$ cat config.mk
export PLATFORM = ihp-sg13g2
export DESIGN_NAME = mem_instr_sequencer
export DESIGN_NICKNAME = d
export VERILOG_FILES = /design/src/rtl/mem_instr_sequencer.sv
export SDC_FILE = /design/constraint.sdc
export NUM_CORES = 1
export LEC_CHECK = 0
export ABC_AREA = 1
export BUFFER_PORTS_ARGS = -buffer_cell sg13g2_buf_4
export CORE_AREA = 17 17 80 83
export DETAILED_ROUTE_END_ITERATION = 7
export DIE_AREA = 0 0 97 100
export PLACE_DENSITY = 0.7
export RECOVER_POWER = 50
export SYNTH_ARGS = -nofsm -noshare
export SYNTH_HDL_FRONTEND = slang
export SYNTH_SLANG_ARGS = --single-unit
$ cat constraint.sdc
create_clock -name clock -period 0.8 [get_ports clock]
set_input_delay 0.04 -clock clock [delete_from_list [all_inputs] [get_ports clock]]
set_output_delay 0.04 -clock clock [all_outputs]
set_load 0.01 [all_outputs]
$ cat src/rtl/mem_instr_sequencer.sv
// Control-step sequencer for ld/ldi/st: fetch, base+offset add, memory access.
// Ports: clock/clear, start, ir_opcode, mem_ready -> busy, done, error, step, strobes, alu_op.
module mem_instr_sequencer #(
  parameter int OPC_W = 5,
  parameter logic [OPC_W-1:0] LD_OP  = 'd0,
  parameter logic [OPC_W-1:0] LDI_OP = 'd1,
  parameter logic [OPC_W-1:0] ST_OP  = 'd2,
  parameter logic [OPC_W-1:0] ADD_OP = 'd3,
  parameter int TIMEOUT = 16
) (
  input  logic             clock,
  input  logic             clear,
  input  logic             start,
  input  logic [OPC_W-1:0] ir_opcode,
  input  logic             mem_ready,
  output logic             busy,
  output logic             done,
  output logic             error,
  output logic [3:0]       step,
  output logic             PCout,
  output logic             IncPC,
  output logic             PCin,
  output logic             ZlowIn,
  output logic             Zlowout,
  output logic             MARin,
  output logic             MDRin,
  output logic             MDRout,
  output logic             IRin,
  output logic             Read,
  output logic             Write,
  output logic             Gra,
  output logic             Grb,
  output logic             Rout,
  output logic             Rin,
  output logic             BAout,
  output logic             Yin,
  output logic             Cout,
  output logic             mdr_bus_sel,
  output logic [OPC_W-1:0] alu_op
);

  localparam int CW =
    (TIMEOUT > 0) ? $clog2(TIMEOUT + 1) : 1;
  localparam logic [CW-1:0] TO_LAST =
    (TIMEOUT > 0) ? CW'(TIMEOUT - 1) : '0;

  typedef enum logic [3:0] {
    S_IDLE = 4'd0,
    S_T0   = 4'd1,
    S_T1   = 4'd2,
    S_T1L  = 4'd3,
    S_T2   = 4'd4,
    S_T3   = 4'd5,
    S_T4   = 4'd6,
    S_T5I  = 4'd7,
    S_T5   = 4'd8,
    S_T6   = 4'd9,
    S_T6L  = 4'd10,
    S_T7   = 4'd11,
    S_T6S  = 4'd12,
    S_T7S  = 4'd13,
    S_DONE = 4'd14,
    S_ERR  = 4'd15
  } state_t;

  state_t          state_q;
  state_t          state_d;
  logic [CW-1:0]   cnt_q;
  logic [CW-1:0]   cnt_d;
  logic            is_wait;
  logic            timed_out;
  logic            op_ld;
  logic            op_ldi;
  logic            op_st;

  assign op_ld  = (ir_opcode == LD_OP);
  assign op_ldi = (ir_opcode == LDI_OP);
  assign op_st  = (ir_opcode == ST_OP);

  assign is_wait = (state_q == S_T1) ||
                   (state_q == S_T6) ||
                   (state_q == S_T7S);

  // mem_ready on the final count edge takes priority over the timeout
  assign timed_out = (TIMEOUT != 0) &&
                     !mem_ready &&
                     (cnt_q == TO_LAST);

  // Held at zero outside wait states, so each wait entry starts from 0
  always_comb begin
    cnt_d = '0;
    if (is_wait && !mem_ready)
      cnt_d = cnt_q + CW'(1);
  end

  always_ff @(posedge clock or negedge clear) begin
    if (!clear) begin
      state_q <= S_IDLE;
      cnt_q   <= '0;
    end else begin
      state_q <= state_d;
      cnt_q   <= cnt_d;
    end
  end

  always_comb begin
    state_d     = state_q;
    busy        = 1'b1;
    done        = 1'b0;
    error       = 1'b0;
    PCout       = 1'b0;
    IncPC       = 1'b0;
    PCin        = 1'b0;
    ZlowIn      = 1'b0;
    Zlowout     = 1'b0;
    MARin       = 1'b0;
    MDRin       = 1'b0;
    MDRout      = 1'b0;
    IRin        = 1'b0;
    Read        = 1'b0;
    Write       = 1'b0;
    Gra         = 1'b0;
    Grb         = 1'b0;
    Rout        = 1'b0;
    Rin         = 1'b0;
    BAout       = 1'b0;
    Yin         = 1'b0;
    Cout        = 1'b0;
    mdr_bus_sel = 1'b0;
    alu_op      = '0;
    unique case (state_q)
      S_IDLE: begin
        busy = 1'b0;
        if (start)
          state_d = S_T0;
      end
      S_T0: begin
        PCout   = 1'b1;
        IncPC   = 1'b1;
        ZlowIn  = 1'b1;
        MARin   = 1'b1;
        state_d = S_T1;
      end
      S_T1: begin
        Zlowout = 1'b1;
        PCin    = 1'b1;
        Read    = 1'b1;
        if (mem_ready)
          state_d = S_T1L;
        else if (timed_out)
          state_d = S_ERR;
      end
      S_T1L: begin
        Read    = 1'b1;
        MDRin   = 1'b1;
        state_d = S_T2;
      end
      S_T2: begin
        MDRout  = 1'b1;
        IRin    = 1'b1;
        state_d = S_T3;
      end
      S_T3: begin
        Grb   = 1'b1;
        BAout = 1'b1;
        Rout  = 1'b1;
        Yin   = 1'b1;
        if (op_ld || op_ldi || op_st)
          state_d = S_T4;
        else
          state_d = S_ERR;
      end
      S_T4: begin
        Cout    = 1'b1;
        ZlowIn  = 1'b1;
        alu_op  = ADD_OP;
        state_d = op_ldi ? S_T5I : S_T5;
      end
      S_T5I: begin
        Zlowout = 1'b1;
        Gra     = 1'b1;
        Rin     = 1'b1;
        state_d = S_DONE;
      end
      S_T5: begin
        Zlowout = 1'b1;
        MARin   = 1'b1;
        state_d = op_st ? S_T6S : S_T6;
      end
      S_T6: begin
        Read = 1'b1;
        if (mem_ready)
          state_d = S_T6L;
        else if (timed_out)
          state_d = S_ERR;
      end
      S_T6L: begin
        Read    = 1'b1;
        MDRin   = 1'b1;
        state_d = S_T7;
      end
      S_T7: begin
        MDRout  = 1'b1;
        Gra     = 1'b1;
        Rin     = 1'b1;
        state_d = S_DONE;
      end
      S_T6S: begin
        Gra         = 1'b1;
        Rout        = 1'b1;
        MDRin       = 1'b1;
        mdr_bus_sel = 1'b1;
        state_d     = S_T7S;
      end
      S_T7S: begin
        Write = 1'b1;
        if (mem_ready)
          state_d = S_DONE;
        else if (timed_out)
          state_d = S_ERR;
      end
      S_DONE: begin
        done    = 1'b1;
        state_d = S_IDLE;
      end
      S_ERR: begin
        error   = 1'b1;
        state_d = S_IDLE;
      end
      default: begin
        state_d = S_IDLE;
      end
    endcase
  end

  assign step = state_q;

endmodule
* Yosys cells after proc, flatten, opt, wreduce, memory -nomap -nowiden
Index checks and enable logic that the tools add are counted.
** Operators by class
- Muxes and demuxes :: 30
- Reductions and logical operators :: 19
- Equality and inequality tests :: 19
- Add/subtract/negate cells :: 1
** Operators with widths (number)
- $pmux 4 s14 :: 1
- $eq 4x4->1 const B :: 8
- $mux 4 :: 7
- $mux 1 :: 19
- $eq 4x3->1 const B :: 4
- $reduce_or 2->1 :: 6
- $reduce_or 3->1 :: 3
- $eq 4x2->1 const B :: 2
- $add 5x1->5 const B :: 1
- $eq 5x1->1 const B :: 1
- $eq 5x2->1 const B :: 1
- $eq 5x4->1 const B :: 1
- $logic_not 5->1 :: 1
- $mux 5 :: 1
- $eq 4x1->1 const B :: 1
- $logic_not 4->1 :: 1
- $logic_or 1x1->1 :: 4
- $reduce_or 4->1 :: 1
- $mux 3 :: 1
- $logic_and 1x1->1 :: 2
- $mux 2 :: 1
- $ne 2x2->1 const B :: 1
- $logic_not 1->1 :: 1
** Word-level totals
- Output and inout bits :: 31
- Logic and storage cells :: 71
- Bits in registers :: 9

* Depth between registers and ports, before layout
Gate-level depths: netlist of the first run.
- Word-level depth :: 5
- Gate-level depth with buffers :: 8
- Mapped depth without buffers :: 8

* Worst setup path after synthesis of the first run
No wires, ideal clock.
- Path type :: reg2reg
- From :: reg state_q[3] (netlist: step[3])
- To :: reg state_q[2] (netlist: step[2])
- Setup time :: 0.127 ns
- Path buffers :: 0
- Cell stages (with the launch flop) :: 6
- Period minus slack after synthesis :: 0.878 ns
- Arrival :: 0.751 ns
- Path slack :: -0.078 ns
- Cell sequence :: dfrbpq_1 nor2_2 o21ai_1 nand2_2 nor3_2 nand3_1
** Between the ends
- Word-level cells in the longest chain between the ends :: 3
- Elaborated cells between the ends (all ways) :: 20
- Those cells by class :: eq/ne: 16; mux: 1; reduce/logical: 3
** Ends and longest elaborated chain
- start: declaration :: RTL line 66 : state_t state_q;
- start signal: assignment :: RTL line 101 : state_q <= state_d;
- $eq 4x4->1 or $eq 4x3->1 (tied branches) :: RTL line 131 : unique case (state_q)
- $reduce_or 2->1 (no line)
- $pmux 4 s14 :: RTL line 131
Several ways; a longest one is shown, not always the timed one.
A chain may end at the register's enable or synchronous reset.

* Final worst setup path of the first run
- From :: reg state_q[1] (netlist: step[1])
- To :: out MDRout
** Between the ends
- Word-level cells in the longest chain between the ends :: 3
- Elaborated cells between the ends (all ways) :: 4
- Those cells by class :: eq/ne: 2; mux: 1; reduce/logical: 1
** Ends and longest elaborated chain
- $eq 4x4->1 or $eq 4x3->1 (tied branches) :: RTL line 131
- $reduce_or 2->1 (no line) *
- $mux 1 * :: RTL line 131
- end: declaration :: RTL line 27 : output logic MDRout,
Mark *: on every way between the ends. The rest lies on a longest branch, timed or not.

==> flow_summary.json, run 1 <==
{
  "outcome": "complete, but fails checks",
  "violations": "negative setup slack",
  "drc": 0,
  "worst_ep_required_ns": 0.76,
  "totalWireLength_mm": 4.45,
  "rsz0062_at_grt": "yes",
  "finalWorstPathRequiredPeriod_ns": 0.961,
  "clock_power_share": 0.048,
  "max-vdd-ir-drop_mv": 22.2,
  "initial_drc_count": 101,
  "slew-limit-headroom": 0.922,
  "cts_tree": "built",
  "fp.dieH_um": 100,
  "netSwitchingFraction": 0.388,
  "ys_warn_count": 1,
  "layout_common_cells": "44 x sg13g2_buf_1, 25 x sg13g2_buf_4, 17 x sg13g2_nand2_1",
  "cts_max_level": 1,
  "final_net_count": 231,
  "drive_gt1_frac": 0.493,
  "route.layer.metal2.wl_mm": 2.28,
  "regToRegStartpoint": "step[1]",
  "clock_tree.root_cell": "sg13g2_buf_2",
  "layout_setup_ws_ns": -0.161,
  "cts_hold_buf": 0,
  "cts.sink_count": 9,
  "power_leakage_nw": 97.6,
  "wire_per_inst_um": 20.1,
  "synth_cell_types": 21,
  "hold_path_startpoint": "start",
  "globalRouteOverflowTotal": 0,
  "wire_length_of_the_first_global_routing_pass_mm": 6.93,
  "timing.critical_path.slowest_cell_delay_ns": 0.21,
  "die_outline_area_mm2": 0.00970,
  "cell_count_after_synthesis": 129,
  "power_density_mw_per_mm2": 1370,
  "core_area_mm2": 0.00377,
  "netlist_area_mm2": 0.00141,
  "antenna_violations_before_repair": 0,
  "cts_inserted_buffers": 3,
  "hold-path-endpoint": "step[0]",
  "cts_max_path_buffers": 2,
  "path_clk_slew_ns": 0.05,
  "worst_ep_arrival_time_ns": 0.92,
  "final.hold.worst_slack_ns": 0.0851,
  "hp-class": "in -> reg",
  "critical_path_class": "reg -> out",
  "regToRegEndpoint": "step[0]",
  "critical_path.startpoint_type": "flop",
  "drt_first_pass_iters": 4,
  "setup_viol": 32,
  "post_drt_via_cell_ratio": 5.00,
  "n_tap_cell": 0,
  "initial_core_util": 0.373,
  "final.period_utilization": 1.20,
  "multiInputGateArea_um2": 864,
  "place_ws_ns": -0.0822,
  "timing.reg2reg.worst_path_depth": 9,
  "pwr-share-comb": 0.691,
  "rows": 16,
  "finalHoldViolations": 0,
  "track_usage": 0.0666,
  "maxClockFrequency_ghz": 1.04,
  "max_fanout_violation_count": 0,
  "clk_latency_ns": 0.16,
  "nFillCells": 192,
  "dr_total_vias": 1105,
  "tightest_slew_ns": 0.196,
  "dr_wl_metal3_mm": 1.87,
  "wl_metal4_um": 294,
  "io_pins": 40,
  "synth-seq-cells": 9,
  "crit_family": "buffers and inverters",
  "path_common_cell": "sg13g2_nor2_2",
  "final_common_cell": "sg13g2_buf_1",
  "synth_seq_area_share": 0.314,
  "grt_start_max_net_pins": 7,
  "setup.worst_path.end_class": "output pin",
  "internal_mw": 2.19,
  "die_width_um": 97,
  "highest_layer": "Metal4",
  "rrSetupSlack_ns": -0.13,
  "register_area_um2": 448,
  "timing.critical_path.slowest_stage_cell": "sg13g2_dfrbpq_2",
  "finalWeightedCongestion": 0.545,
  "numPortBuffers": 36,
  "path_cells": "buf_1 -> nor2_2 -> inv_2 -> nor2_2 -> buf_2 -> a21o_1 -> buf_8",
  "first_global_vias": 1110,
  "p_switching_mw": 1.39,
  "postSynthAreaPerCell_um2": 10.9,
  "final-max-slew-violation-count": 0,
  "drv.max_cap_violation_count": 0,
  "synthToLayoutAreaGrowth_pct": 86.6,
  "fraction_of_power_consumed_by_sequential_logic": 0.261,
  "dp.final_hpwl_mm": 3.34,
  "holdPathStages": 3,
  "timing.critical_path.buf_inv": 4,
  "antenna-diode-count": 0,
  "ant_nets": 0,
  "clock-skew-final_ns": 0.000733,
  "path_max_fanout": 4
}
## per-layer routing
metal	global-route usage	up-vias
Metal1	-	574
Metal2	0.183	480
Metal3	0.0968	51
Metal4	0	0
Metal5	0	-
## synth_stat cells
library cell | instances | area share
sg13g2_nand2_2 | 4 | 0.031
sg13g2_nor3_1 | 3 | 0.019
sg13g2_a21oi_1 | 6 | 0.039
sg13g2_nor2b_2 | 1 | 0.0090
sg13g2_buf_1 | 8 | 0.041
sg13g2_nand2_1 | 28 | 0.14
sg13g2_dfrbpq_1 | 9 | 0.31
sg13g2_inv_1 | 18 | 0.070
sg13g2_nand4_1 | 1 | 0.0077
sg13g2_nor3_2 | 1 | 0.012
sg13g2_nor2_1 | 21 | 0.11
sg13g2_nand3_1 | 8 | 0.052
sg13g2_inv_2 | 2 | 0.010
sg13g2_nor2b_1 | 1 | 0.0065
sg13g2_inv_4 | 3 | 0.023
sg13g2_nor2_2 | 7 | 0.054
sg13g2_a21o_1 | 2 | 0.018
sg13g2_tielo | 1 | 0.0052
sg13g2_a22oi_1 | 1 | 0.0077
sg13g2_o21ai_1 | 3 | 0.019
sg13g2_nand3b_1 | 1 | 0.0090
## how the worst max path moves through the flow
| stage | endpoint | cells after the start | startpoint | slack, ns |
|---|---|---|---|---|
| 3_3_place_gp | step[0] | 8 | step[0] | -0.09 |
| 6_report | MDRout | 7 | step[1] | -0.16 |
| 5_1_grt | Rout | 8 | step[1] | -0.23 |
| 2_1_floorplan | step[3] | 7 | step[1] | -0.02 |
| 3_5_place_dp | step[0] | 8 | step[0] | -0.08 |
| 4_1_cts | ZlowIn | 8 | step[1] | -0.13 |
## per-stage QoR
stage	area (um2)	util	instances	total power [mW]	setup TNS (ns)
floorplan	1430	-	131	1.75	-0.0517
global placement	2180	0.579	199	2.79	-0.216
detailed placement	2180	0.579	199	2.82	-0.474
CTS	2520	0.668	216	3.41	-2.58
global route	2620	0.695	221	3.86	-5.53
finish	2620	0.695	221	3.59	-3.34
## flip-flops by register name, summed over array words and instances, names as in the netlist
name and count:
cnt_q 5, step 4
## cell type report
class | count | share of cell area
repair buffers | 94 | 0.418
multi-input cells | 88 | 0.329
flip-flops and latches | 9 | 0.171
inverters | 23 | 0.0609
clock buffers | 3 | 0.0104
tie cells | 3 | 0.00830
clock inverters | 1 | 0.00207
## worst reg2reg max path: stages (launching register included)
cell and delay, ns:
sg13g2_dfrbpq_2 0.21, sg13g2_inv_2 0.04, sg13g2_nor2_2 0.10, sg13g2_inv_2 0.06, sg13g2_nor2_2 0.10, sg13g2_buf_2 0.11
sg13g2_nand2_2 0.05, sg13g2_nand2_2 0.04, sg13g2_nor2_2 0.04, sg13g2_a21oi_2 0.06
## kinds of logic after synthesis
kind of cell    count (synthesis)  share of synthesized area
flops                           9                      0.314
simple gates                   76                      0.453
other cells                     1                    0.00516
compound gates                 12                     0.0838
buf+inv                        31                      0.145
## power by group through the flow
stage	combinational (mW)	sequential [mW]	clock, mW
2_1_floorplan	0.805	0.946	0
3_3_place_gp	1.86	0.933	0
3_5_place_dp	1.88	0.941	0
4_1_cts	2.30	0.940	0.176
5_1_grt	2.72	0.950	0.193
6_report	2.48	0.937	0.172
## what timing repair did
item / in CTS / in global routing
setup endpoints to repair: 33 / 33
setup buffers: 25 / 7
gates cloned: 0 / 0
resized for setup: 43 / 16
pin swaps: 22 / 11
hold endpoints to repair: 0 / 0
No activity file was read; power rests on OpenSTA's default activity.
==> run 2, diff against run 1 <==
--- a/config.mk
+++ b/config.mk
@@ -10,6 +10,7 @@
 export CORE_AREA = 17 17 80 83
 export DETAILED_ROUTE_END_ITERATION = 7
 export DIE_AREA = 0 0 97 100
+export HOLD_SLACK_MARGIN = 0.15
 export PLACE_DENSITY = 0.7
 export RECOVER_POWER = 50
 export SYNTH_ARGS = -nofsm -noshare
==> run 2 against run 1 <==
The flow still finishes with violations (negative setup slack). Cell area is 1.9% higher. Total power is 0.25% higher. Combinational power hardly changed. First-iteration DRC count is 0.99% lower. Sequential power hardly changed. Clock skew is 0.0010 ns higher. Flip-flop and latch count stayed put. Clock-buffer cell count stayed put. Critical endpoint unchanged.
==> flow_summary.json, run 2 (synthesis gave the netlist of run 1 again) <==
{
  "outcome": "complete, but fails checks",
  "violations": "negative setup slack",
  "cts_max_path_buffers": 2,
  "post_drt_via_cell_ratio": 5.01,
  "wire_per_inst_um": 20.0,
  "cts_inserted_buffers": 3,
  "power_density_mw_per_mm2": 1340,
  "initial_drc_count": 100,
  "numPortBuffers": 36,
  "n_tap_cell": 0,
  "synthToLayoutAreaGrowth_pct": 90.1,
  "max_flop_register": "cnt_q",
  "layout_common_cells": "44 x sg13g2_buf_1, 25 x sg13g2_buf_4, 17 x sg13g2_nand2_1",
  "antenna_violations_before_repair": 0,
  "drt_first_pass_iters": 4,
  "initial_core_util": 0.373,
  "dr_total_vias": 1122,
  "path_cells": "buf_1 -> nor2_2 -> inv_2 -> nor2_2 -> buf_2 -> a21o_1 -> buf_8",
  "rows": 16,
  "setup.worst_path.end_class": "output pin",
  "first_global_vias": 1126,
  "ant_nets": 0,
  "final_common_cell": "sg13g2_buf_1",
  "path_common_cell": "sg13g2_nor2_2",
  "rsz0062_at_grt": "yes",
  "timing.critical_path.slowest_cell_delay_ns": 0.21,
  "dp.final_hpwl_mm": 3.34,
  "wl_metal4_um": 393,
  "clock_tree.root_cell": "sg13g2_buf_2",
  "fp.dieH_um": 100,
  "dr_wl_metal3_mm": 1.89,
  "worst_ep_arrival_time_ns": 0.91,
  "cts.sink_count": 9,
  "nFillCells": 189,
  "core_area_mm2": 0.00377,
  "wire_length_of_the_first_global_routing_pass_mm": 6.98,
  "io_pins": 40,
  "route.layer.metal2.wl_mm": 2.20,
  "slew-limit-headroom": 0.922,
  "final_net_count": 234,
  "antenna-diode-count": 0,
  "cts_tree": "built",
  "grt_start_max_net_pins": 7,
  "finalWorstPathRequiredPeriod_ns": 0.953,
  "hp-class": "in -> reg",
  "post-route-util": 0.708,
  "p_total_mw": 3.59,
  "path_max_fanout": 4,
  "tightest_slew_ns": 0.195,
  "finalWeightedCongestion": 0.545,
  "die_width_um": 97,
  "path_clk_slew_ns": 0.05,
  "drive_gt1_frac": 0.487,
  "max_fanout_violation_count": 0,
  "power_leakage_nw": 96.1,
  "setup_viol": 32,
  "layout_setup_ws_ns": -0.153,
  "final-max-slew-violation-count": 0,
  "totalWireLength_mm": 4.49,
  "max-vdd-ir-drop_mv": 23.2,
  "finalHoldViolations": 0,
  "maxClockFrequency_ghz": 1.05,
  "drv.max_cap_violation_count": 0,
  "die_outline_area_mm2": 0.00970,
  "timing.critical_path.slowest_stage_cell": "sg13g2_dfrbpq_2",
  "globalRouteOverflowTotal": 0,
  "worst_ep_required_ns": 0.76,
  "critical_path_class": "reg -> out",
  "final.period_utilization": 1.19,
  "cts_max_level": 1,
  "track_usage": 0.0671,
  "clk_latency_ns": 0.15,
  "clock-skew-final_ns": 0.00176,
  "number_of_flip_flops_under_the_largest_register_name": 5,
  "drc": 0,
  "critical_path.startpoint_type": "flop"
}
==> run 2: worst max-delay path, delay by kind of cell, from the launching register on <==
kind	cells	cell delay [ns]
compound gates	1	0.09
buf+inv	4	0.32
flops	1	0.21
simple gates	2	0.15
==> run 2: area by class of cell <==
class | instances | area, um2 | area share
Inverter | 23 | 160 | 0.0597
Clock buffer | 3 | 27.2 | 0.0102
Clock inverter | 1 | 5.44 | 0.00204
Sequential cell | 9 | 448 | 0.168
Timing Repair Buffer | 97 | 1150 | 0.429
Multi-Input combinational cell | 88 | 864 | 0.323
Tie cell | 3 | 21.8 | 0.00815
==> run 2: routing by layer <==
metal   track usage  share of wire  up-vias
Metal1            -              -      580
Metal2        0.183           0.49      489
Metal3       0.0984           0.42       53
Metal4            0          0.088        0
Metal5            0              0        -
==> run 2: timing repair <==
action,in CTS,in global routing
hold buffers,3,0
setup buffers,25,7
endpoints found under the setup margin,33,33
pin swaps,22,11
gates resized for setup,43,16
endpoints found under the hold margin,5,0
==> run 2: worst paths after layout <==
path	startpoint	endpoint	slack, ns	cells past startpoint
hold / removal	mem_ready	cnt_q[2]	0.20	4
hold reg to reg	cnt_q[4]	cnt_q[4]	0.32	2
setup / recovery	step[1]	MDRout	-0.15	7
setup reg to reg	step[2]	cnt_q[1]	-0.14	6
max in group asynchronous	clear	step[1]	0.06	3
min in group asynchronous	clear	step[0]	0.48	2
==> run 2: power by group <==
group	switching, mW	internal, mW	total (mW)
logic	1.17	1.32	2.49
registers	0.133	0.804	0.937
clock network	0.0906	0.0780	0.169
total	1.39	2.20	3.59
==> run 2: per-stage QoR <==
stage          hold slack (ns)  setup TNS, ns  worst slack [ns]  area (um2)  instances
6_report                 0.197          -3.30            -0.153        2670        224
5_1_grt                  0.211          -5.59            -0.234        2670        224
4_1_cts                  0.184          -2.58            -0.135        2570        219
3_5_place_dp             0.230         -0.474           -0.0822        2180        199
3_3_place_gp             0.228         -0.216           -0.0856        2180        199
2_1_floorplan            0.137        -0.0517           -0.0231        1430        131
==> run 3, diff against run 2 <==
--- a/config.mk
+++ b/config.mk
@@ -7,11 +7,11 @@
 export LEC_CHECK = 0
 export ABC_AREA = 1
 export BUFFER_PORTS_ARGS = -buffer_cell sg13g2_buf_4
-export CORE_AREA = 17 17 80 83
+export CORE_AREA = 20 20 83 86
 export DETAILED_ROUTE_END_ITERATION = 7
-export DIE_AREA = 0 0 97 100
+export DIE_AREA = 0 0 103 106
 export HOLD_SLACK_MARGIN = 0.15
-export PLACE_DENSITY = 0.7
+export PLACE_DENSITY = 0.67
 export RECOVER_POWER = 50
 export SYNTH_ARGS = -nofsm -noshare
 export SYNTH_HDL_FRONTEND = slang
==> constraint.sdc (replaced) <==
create_clock -name clock -period 1.2 [get_ports clock]
set_input_delay 0.06 -clock clock [delete_from_list [all_inputs] [get_ports clock]]
set_output_delay 0.06 -clock clock [all_outputs]
set_load 0.01 [all_outputs]
==> run 3 against run 2 <==
Clock-buffer cell count unchanged. Largest cell class is now multi-input combinational cells. Critical path type unchanged. Worst hold slack better by 0.063 ns. Clock power down 31%. Die area up 13%. The run now ends clean.
==> flow_summary.json, run 3 (synthesis gave the netlist of run 1 again) <==
{
  "outcome": "finished, final reports clean",
  "post_drt_via_cell_ratio": 5.34,
  "grt_start_max_net_pins": 9,
  "final_net_count": 177,
  "max_flop_register": "cnt_q",
  "clk_latency_ns": 0.15,
  "initial_core_util": 0.373,
  "regToRegStartpoint": "step[3]",
  "numPortBuffers": 36,
  "power_leakage_nw": 127,
  "finalHoldViolations": 0,
  "core_area_mm2": 0.00377,
  "track_usage": 0.0473,
  "path_max_fanout": 7,
  "rsz0062_at_grt": "no",
  "synthToLayoutAreaGrowth_pct": 37.8,
  "slew-limit-headroom": 0.905,
  "die_outline_area_mm2": 0.0109,
  "totalWireLength_mm": 3.61,
  "nFillCells": 231,
  "power_density_mw_per_mm2": 894,
  "drc": 0,
  "drv.max_cap_violation_count": 0,
  "post-cts-setup-buffer-count": 0,
  "dp.final_hpwl_mm": 3.17,
  "setup_viol": 0,
  "maxClockFrequency_ghz": 0.927,
  "antenna_violations_before_repair": 0,
  "drt_first_pass_iters": 4,
  "tightest_slew_ns": 0.239,
  "globalRouteOverflowTotal": 0,
  "max_fanout_violation_count": 0,
  "internal_mw": 1.04,
  "final-max-slew-violation-count": 0,
  "place_ws_ns": 0.218,
  "p_switching_uw": 694,
  "antenna-diode-count": 0,
  "worst_ep_required_ns": 1.14,
  "worst_ep_arrival_time_ns": 1.02,
  "wire_length_of_the_first_global_routing_pass_mm": 5.82,
  "clock_power_share": 0.067,
  "post-route-util": 0.513,
  "fp.dieH_um": 106,
  "final_common_cell": "sg13g2_nand2_1",
  "cts_inserted_buffers": 3,
  "wire_per_inst_um": 21.6,
  "cts_max_level": 1,
  "path_clk_slew_ns": 0.06,
  "cts_max_path_buffers": 2,
  "netSwitchingFraction": 0.401,
  "drive_gt1_frac": 0.269,
  "clock-skew-final_ns": 0.00474,
  "fraction_of_power_consumed_by_sequential_logic": 0.351,
  "p_total_mw": 1.73,
  "final.period_utilization": 0.899,
  "max-vdd-ir-drop_mv": 10.6,
  "rows": 16,
  "critical_path.startpoint_type": "flop",
  "setup.worst_path.end_class": "output pin",
  "dp.cells": 160,
  "ant_nets": 0,
  "multiInputGateArea_um2": 740,
  "final.setup.tns_ns": 0,
  "clock_tree.root_cell": "sg13g2_buf_2",
  "critical_path_class": "reg -> out",
  "io_pins": 40,
  "finalWorstPathRequiredPeriod_ns": 1.08,
  "pwr-share-comb": 0.581,
  "layout.cells.non_filler": 167,
  "hp-class": "in -> reg",
  "hold_path_startpoint": "ir_opcode[0]",
  "dr_total_vias": 891,
  "number_of_flip_flops_under_the_largest_register_name": 5,
  "cts.sink_count": 9,
  "first_global_vias": 922,
  "postCtsResizedCells": 0,
  "cts_tree": "built",
  "initial_drc_count": 26,
  "n_tap_cell": 0,
  "crit_path_start": "step[3]",
  "finalWeightedCongestion": 0.554,
  "register_area_um2": 441,
  "layout_setup_ws_ns": 0.122,
  "die_width_um": 103,
  "layout_common_cells": "29 x sg13g2_nand2_1, 27 x sg13g2_buf_4, 22 x sg13g2_nor2_1"
}
==> run 3: changes by cell type in the layout (fill, tap and decap cells not counted), sizes merged <==
cell / delta
buf: -63
dlygate4sd1: +1
dlygate4sd2: +5
==> run 3: layout make-up <==
| type | instances | share of cell area |
|---|---|---|
| clock buffer | 3 | 0.0140 |
| clock inverter | 1 | 0.00281 |
| inverter | 23 | 0.0749 |
| multi-input combinational | 88 | 0.382 |
| sequential | 9 | 0.228 |
| tie | 3 | 0.0112 |
| timing repair buffer | 40 | 0.287 |
==> run 3: stage by stage <==
stage          area (um2)  hold slack (ns)
6_report             1940            0.260
3_3_place_gp         1890            0.231
3_5_place_dp         1890            0.233
5_1_grt              1940            0.261
4_1_cts              1970            0.260
2_1_floorplan        1420            0.157
==> run 3: critical path, stage by stage, from the launching register on <==
cell	delay, ns
sg13g2_dfrbpq_1	0.27
sg13g2_nor2_2	0.14
sg13g2_inv_1	0.05
sg13g2_nor2_1	0.17
sg13g2_inv_1	0.09
sg13g2_nand2_1	0.05
sg13g2_buf_4	0.09
==> run 3: final timing paths <==
kind                            end  slack, ns  cells after the start
setup / recovery             ZlowIn       0.12                      6
hold / removal              step[3]       0.26                      4
setup reg to reg           cnt_q[1]       0.18                      5
hold reg to reg            cnt_q[0]       0.29                      1
max in group asynchronous  cnt_q[4]       0.34                      3
min in group asynchronous  cnt_q[0]       0.56                      2
==> run 3: layer usage <==
layer,vias to the layer above,global-route usage,share of wire,wire length [um]
Metal3,20,0.0701,0.44,1590
Metal1,468,-,-,-
Metal5,-,0,0.0011,4
Metal4,3,0,0.013,47
Metal2,400,0.128,0.54,1960
==> run 3: what timing repair did <==
action	CTS	global route
endpoints found under the hold margin	3	0
hold buffers	3	0
setup endpoints to repair	0	0
==> run 3: power groups by stage <==
stage / Sequential [mW] / Clock [mW] / Combinational [mW]
floorplan: 0.617 / 0 / 0.536
global placement: 0.618 / 0 / 1.07
detailed placement: 0.623 / 0 / 1.06
CTS: 0.616 / 0.120 / 1.07
global route: 0.620 / 0.128 / 1.11
finish: 0.609 / 0.117 / 1.01
